<file path="config.mk">
export PLATFORM = ihp-sg13g2
export DESIGN_NAME = btb_nway
export DESIGN_NICKNAME = d
export VERILOG_FILES = /design/src/rtl/btb_nway.sv
export SDC_FILE = /design/constraint.sdc
export NUM_CORES = 2
export LEC_CHECK = 0
export BUFFER_PORTS_ARGS = -buffer_cell sg13g2_buf_2
export CAP_MARGIN = 20
export CORE_MARGIN = 35
export CORE_UTILIZATION = 48
export CTS_CLUSTER_DIAMETER = 120
export DETAILED_ROUTE_END_ITERATION = 16
export MAX_ROUTING_LAYER = Metal4
export PLACE_DENSITY_LB_ADDON = 0.05
export SLEW_MARGIN = 15
export SYNTH_ARGS = -nofsm -noshare
export SYNTH_HDL_FRONTEND = slang
export SYNTH_SLANG_ARGS = --single-unit
</file>
<file path="constraint.sdc">
create_clock -name clk -period 36.7 [get_ports clk]
set_input_delay 3.67 -clock clk [delete_from_list [all_inputs] [get_ports clk]]
set_output_delay 3.67 -clock clk [all_outputs]
set_load 0.02 [all_outputs]
</file>
<file path="src/rtl/btb_nway.sv">
// -----------------------------------------------------------------------------
// btb_nway -- N-way set-associative branch target buffer
//
// Purpose:
//   Holds predicted targets for branches. The fetch stage looks up a PC
//   combinationally and gets hit / target / taken-prediction. The execute
//   stage writes back each resolved branch:
//     - on a hit, the entry's 2-bit counter is trained and it is touched;
//     - on a taken miss, a new entry is allocated;
//     - on a not-taken miss, nothing changes.
//   Replacement is true LRU, tracked by a per-way age
//   (0 = most recent, WAYS-1 = least recent).
//
// Parameters:
//   SETS  number of sets (power of 2, >= 2)
//   WAYS  associativity  (power of 2, 2..8)
//   XLEN  PC / target width
//
// Ports:
//   clk            rising-edge clock
//   rst            asynchronous active-high reset
//   lookup_pc      fetch PC to look up
//   lookup_hit     a valid entry matches lookup_pc
//   lookup_target  stored target on hit, else 0
//   lookup_taken   counter MSB of the hit entry, else 0
//   update_en      a resolved branch is presented this cycle
//   update_pc      PC of the resolved branch
//   update_target  resolved target address
//   update_taken   actual branch outcome
//   flush          invalidate every entry (dominates a same-cycle update)
//
// Optional feature:
//   BTB_BYPASS_EN  when defined, a same-cycle update to the looked-up entry is
//                  forwarded to the lookup outputs.
// -----------------------------------------------------------------------------
module btb_nway #(
    parameter int SETS = 8,
    parameter int WAYS = 2,
    parameter int XLEN = 32
) (
    input  logic            clk,
    input  logic            rst,
    input  logic [XLEN-1:0] lookup_pc,
    output logic            lookup_hit,
    output logic [XLEN-1:0] lookup_target,
    output logic            lookup_taken,
    input  logic            update_en,
    input  logic [XLEN-1:0] update_pc,
    input  logic [XLEN-1:0] update_target,
    input  logic            update_taken,
    input  logic            flush
);
    localparam int IDX_W = $clog2(SETS);
    localparam int AGE_W = $clog2(WAYS);
    localparam int TAG_W = XLEN - 2 - IDX_W;

    // Entry storage
    logic             valid_q  [SETS][WAYS];
    logic [TAG_W-1:0] tag_q    [SETS][WAYS];
    logic [XLEN-1:0]  target_q [SETS][WAYS];
    logic [1:0]       ctr_q    [SETS][WAYS];
    logic [AGE_W-1:0] age_q    [SETS][WAYS];

    // Address split; pc[1:0] never participates
    logic [IDX_W-1:0] lk_idx;
    logic [IDX_W-1:0] up_idx;
    logic [TAG_W-1:0] lk_tag;
    logic [TAG_W-1:0] up_tag;
    logic             unused_pc_lsbs;

    assign lk_idx = lookup_pc[IDX_W+1:2];
    assign lk_tag = lookup_pc[XLEN-1:IDX_W+2];
    assign up_idx = update_pc[IDX_W+1:2];
    assign up_tag = update_pc[XLEN-1:IDX_W+2];
    assign unused_pc_lsbs = ^{lookup_pc[1:0], update_pc[1:0]};

    // Per-way tag compare for both ports
    logic [WAYS-1:0] lk_match;
    logic [WAYS-1:0] up_match;

    generate
        for (genvar gi = 0; gi < WAYS; gi++) begin : g_match
            assign lk_match[gi] = valid_q[lk_idx][gi] && (tag_q[lk_idx][gi] == lk_tag);
            assign up_match[gi] = valid_q[up_idx][gi] && (tag_q[up_idx][gi] == up_tag);
        end
    endgenerate

    // Hit / victim selection.
    // The loops scan downwards so that the lowest matching index wins.
    logic             lk_hit;
    logic [AGE_W-1:0] lk_way;
    logic             up_hit;
    logic [AGE_W-1:0] up_way;
    logic             has_invalid;
    logic [AGE_W-1:0] inv_way;
    logic [AGE_W-1:0] lru_way;

    always_comb begin
        lk_hit      = 1'b0;
        lk_way      = '0;
        up_hit      = 1'b0;
        up_way      = '0;
        has_invalid = 1'b0;
        inv_way     = '0;
        lru_way     = '0;
        for (int w = WAYS - 1; w >= 0; w--) begin
            if (lk_match[w]) begin
                lk_hit = 1'b1;
                lk_way = AGE_W'(w);
            end
            if (up_match[w]) begin
                up_hit = 1'b1;
                up_way = AGE_W'(w);
            end
            if (!valid_q[up_idx][w]) begin
                has_invalid = 1'b1;
                inv_way     = AGE_W'(w);
            end
            if (age_q[up_idx][w] == AGE_W'(WAYS - 1)) begin
                lru_way = AGE_W'(w);
            end
        end
    end

    // Next-state for the one set addressed by the update port
    logic             up_write;
    logic [AGE_W-1:0] touch_way;
    logic [AGE_W-1:0] touch_age;
    logic [1:0]       ctr_old;
    logic [1:0]       ctr_d;
    logic [XLEN-1:0]  target_d;
    logic [AGE_W-1:0] age_d [WAYS];

    always_comb begin
        // A not-taken miss leaves the set completely untouched
        up_write  = update_en && (up_hit || update_taken);
        touch_way = up_hit ? up_way : (has_invalid ? inv_way : lru_way);
        touch_age = age_q[up_idx][touch_way];
        ctr_old   = ctr_q[up_idx][touch_way];

        if (up_hit) begin
            if (update_taken) begin
                ctr_d = (ctr_old == 2'b11) ? 2'b11 : ctr_old + 2'b01;
            end else begin
                ctr_d = (ctr_old == 2'b00) ? 2'b00 : ctr_old - 2'b01;
            end
        end else begin
            ctr_d = 2'b10;  // fresh allocations start weakly taken
        end

        // Target only refreshes on a taken outcome (or a new allocation)
        target_d = (!up_hit || update_taken) ? update_target : target_q[up_idx][touch_way];

        // True LRU: ways younger than the touched one age by one
        for (int w = 0; w < WAYS; w++) begin
            if (AGE_W'(w) == touch_way) begin
                age_d[w] = '0;
            end else if (age_q[up_idx][w] < touch_age) begin
                age_d[w] = age_q[up_idx][w] + AGE_W'(1);
            end else begin
                age_d[w] = age_q[up_idx][w];
            end
        end
    end

    // State update
    always_ff @(posedge clk or posedge rst) begin
        if (rst) begin
            for (int s = 0; s < SETS; s++) begin
                for (int w = 0; w < WAYS; w++) begin
                    valid_q[s][w]  <= 1'b0;
                    tag_q[s][w]    <= '0;
                    target_q[s][w] <= '0;
                    ctr_q[s][w]    <= 2'b00;
                    age_q[s][w]    <= AGE_W'(w);
                end
            end
        end else if (flush) begin
            // Tags and targets are left stale; valid=0 hides them
            for (int s = 0; s < SETS; s++) begin
                for (int w = 0; w < WAYS; w++) begin
                    valid_q[s][w] <= 1'b0;
                    ctr_q[s][w]   <= 2'b00;
                    age_q[s][w]   <= AGE_W'(w);
                end
            end
        end else if (up_write) begin
            for (int w = 0; w < WAYS; w++) begin
                age_q[up_idx][w] <= age_d[w];
            end
            valid_q[up_idx][touch_way]  <= 1'b1;
            tag_q[up_idx][touch_way]    <= up_tag;
            target_q[up_idx][touch_way] <= target_d;
            ctr_q[up_idx][touch_way]    <= ctr_d;
        end
    end

    // Lookup outputs (combinational, zero latency)
    always_comb begin
        lookup_hit    = lk_hit;
        lookup_target = lk_hit ? target_q[lk_idx][lk_way] : '0;
        lookup_taken  = lk_hit ? ctr_q[lk_idx][lk_way][1] : 1'b0;
`ifdef BTB_BYPASS_EN
        if (update_en && !flush && (lk_idx == up_idx) && (lk_tag == up_tag)) begin
            if (update_taken) begin
                lookup_hit    = 1'b1;
                lookup_target = update_target;
                lookup_taken  = ctr_d[1];
            end else if (lk_hit) begin
                // Same entry, so the update port hits the same way
                lookup_taken = ctr_d[1];
            end
        end
`endif
    end

endmodule

</file>
==> impl_metrics.json <==
{
  "yosysSeqAreaShare_pct": 47.7,
  "worst-path-buf-inv": 8,
  "cp_max_fo": 8,
  "cts_made_buffers": 175,
  "p_leak_uw": 7.24,
  "rsz0062_at_grt": "false",
  "run_status": "complete, but fails checks",
  "drt-wirelength-per-cell_um": 54.8,
  "drc": 0,
  "place.gp.congestion": 0.600,
  "crit_path_start_kind": "primary input",
  "fin_area_um2": 111000,
  "slew_violations": 0,
  "worst_pin_slew_ns": 1.22,
  "setup-tns-final_ns": 0,
  "violations": "fanout limit",
  "cp_top_family": "buffers and inverters",
  "cp_common_cell": "buf_1",
  "start_util_pct": 48.4,
  "path_clk_slew_ns": 0.03,
  "grt_pass1_vias": 40900,
  "whs_ns": 0.294,
  "crit_type": "primary input to primary output",
  "clk_latency_ns": 0.42,
  "track_usage_pct": 16.0,
  "grt_max_degree": 17,
  "synth.most_common_cell": "mux2_1",
  "io_pins": 135,
  "ir_worst_vdd_uv": 725,
  "clock_skew_ns": 0.00977,
  "clockBufferDepth": 4,
  "syn_area_um2": 104000,
  "cts_tree": "built",
  "critPathRequiredTime_ns": 33.03,
  "max_clock_freq_mhz": 83.7,
  "dieWidth_um": 535,
  "synth_top_area_share_pct": 47.7,
  "hpwlAfterDp_mm": 199,
  "critPathSlowestCell": "nor4_2",
  "synth_area_leaders": "dfrbpq_1, mux2_1, mux4_1",
  "hold_viol": 0,
  "crit_chain": "buf_2 > buf_1 > buf_1 > buf_1 > buf_1 > mux4_1 > mux2_1 > xor2_1 > nor4_1 > nand4_1 > nor4_2 > buf_1 > buf_1 > nand3_1 > o21ai_1 > buf_2",
  "slew_headroom_pct": 51.2,
  "taps": 0,
  "areaGrowthSynthToFinish_pct": 7.06,
  "die-area_um2": 286000,
  "powerDensity_nw_per_um2": 27.3,
  "grt-ovfl-total": 0,
  "antenna_found_initial": 2,
  "cts.sinks": 1008,
  "synth_fp_nets": 4421,
  "holdCritPathClass": "register to register",
  "synthCells": 4320,
  "yosys_warnings": 1,
  "grt_pass1_wl_mm": 373,
  "post-route-period-util_pct": 32.6,
  "post-route-min-period_ns": 11.95,
  "yosysTopAreaCell": "dfrbpq_1",
  "core_area_um2": 214000,
  "rows": 122,
  "cts_setup_buffers": 0,
  "drt_iter0_markers": 2371,
  "fp.dieH_um": 535,
  "endpoint_kind": "primary output",
  "cap_violations": 0,
  "setup_violations": 0,
  "ctsRootBufferMaster": "buf_16",
  "crit_arrival_ns": 8.28,
  "slowest_delay_ns": 0.53,
  "nets": 4976,
  "fin_cells": 4877,
  "synthDistinctLibCells": 40,
  "synth_common_cells": "mux2_1, dfrbpq_1, mux4_1, a22oi_1, buf_1",
  "htreeDepth": 5,
  "vias": 38800,
  "port_buffers": 130,
  "avgSynthCellArea_um2": 24.0,
  "synthFlopType": "dfrbpq_1",
  "ys_ff_latch": 1008,
  "first_pass_iters": 5,
  "dpl_cell_area_um2": 103000,
  "hold_buffers": 0,
  "ctsResizeCount": 0,
  "vias_per_cell": 7.96,
  "drt-total-wl_mm": 267,
  "drive_above_1_share_pct": 6.91,
  "fanout_violations": 1,
  "placed_cells": 4698,
  "ant_nets": 0
}
==> report_power, final <==
group | switching (uW) | total [uW] | internal, uW
logic | 124 | 275 | 150
registers | 57.6 | 1690 | 1630
clock network | 359 | 1070 | 702
total | 541 | 3030 | 2490
==> worst paths after layout <==
check	from	endpoint	slack [ns]	depth (start not counted)
setup / recovery	lookup_pc[4]	lookup_target[2]	24.75	16
hold / removal	ctr_q[8]$_DFFE_PP0P_	ctr_q[8]$_DFFE_PP0P_	0.29	2
setup reg to reg	tag_q[167]$_DFFE_PP0P_	tag_q[178]$_DFFE_PP0P_	32.15	12
hold reg to reg	ctr_q[8]$_DFFE_PP0P_	ctr_q[8]$_DFFE_PP0P_	0.29	2
max in group asynchronous	rst	tag_q[107]$_DFFE_PP0P_	30.81	11
min in group asynchronous	rst	target_q[263]$_DFFE_PP0P_	3.87	3
==> logic make-up after synthesis <==
group,count (synthesis),share of synthesized area (%)
AO/OA/AOI/OAI,568,5.90
buffers and inverters,580,7.56
flip-flops,1008,47.7
multiplexers,1521,32.3
AND/OR/NAND/NOR,537,5.15
XOR/XNOR,106,1.48
==> layout make-up <==
class | instances | area, um^2
fillers | 11100 | 103000
inverters | 57 | 323
multi-input cells | 2732 | 46400
flip-flops and latches | 1008 | 49400
repair buffers | 901 | 6770
clock buffers | 177 | 8030
diodes | 2 | 10.9
==> sequential cells by signal (all words and copies together) (netlist names) <==
signal	cells
tag_q	432
ctr_q	32
valid_q	16
age_q	16
target_q	512
==> routing by layer <==
layer / global-route usage, % / wire, um / part of all wire [%] / up-vias
Metal1: - / - / - / 18500
Metal4: 0.353 / 8840 / 3.3 / 0
Metal2: 26.6 / 131000 / 49 / 19400
Metal5: - / 0 / 0 / -
Metal3: 20.2 / 128000 / 48 / 1006
==> worst reg2reg max path, stage by stage, from the launching register on <==
cell      delay, ns
dfrbpq_1       0.20
mux4_1         0.21
mux2_1         0.13
xnor2_1        0.33
nand4_1        0.21
nor4_2         0.30
nand4_1        0.38
a221oi_1       0.53
nand3_1        0.82
buf_1          0.41
buf_1          0.36
buf_1          0.37
mux2_1         0.21
==> metrics by stage <==
step	util [%]	setup slack [ns]	power, uW
after floorplan	-	15.95	1990
after global placement	48.1	24.60	1970
after detailed placement	48.1	24.59	1970
after CTS	51.8	24.59	3020
after global routing	51.8	24.36	3100
final	51.8	24.75	3030
==> layout by cell type, fill, tap and decap left out, types with 62 or more instances in the layout <==
cell type,instances
buf_2,130
a221oi_1,66
mux4_1,292
a21oi_1,68
nor2b_1,96
dfrbpq_1,1008
nand2_1,62
o21ai_1,124
buf_1,771
mux2_1,1229
buf_16,177
a22oi_1,284
No activity file was read; power rests on OpenSTA's default activity.
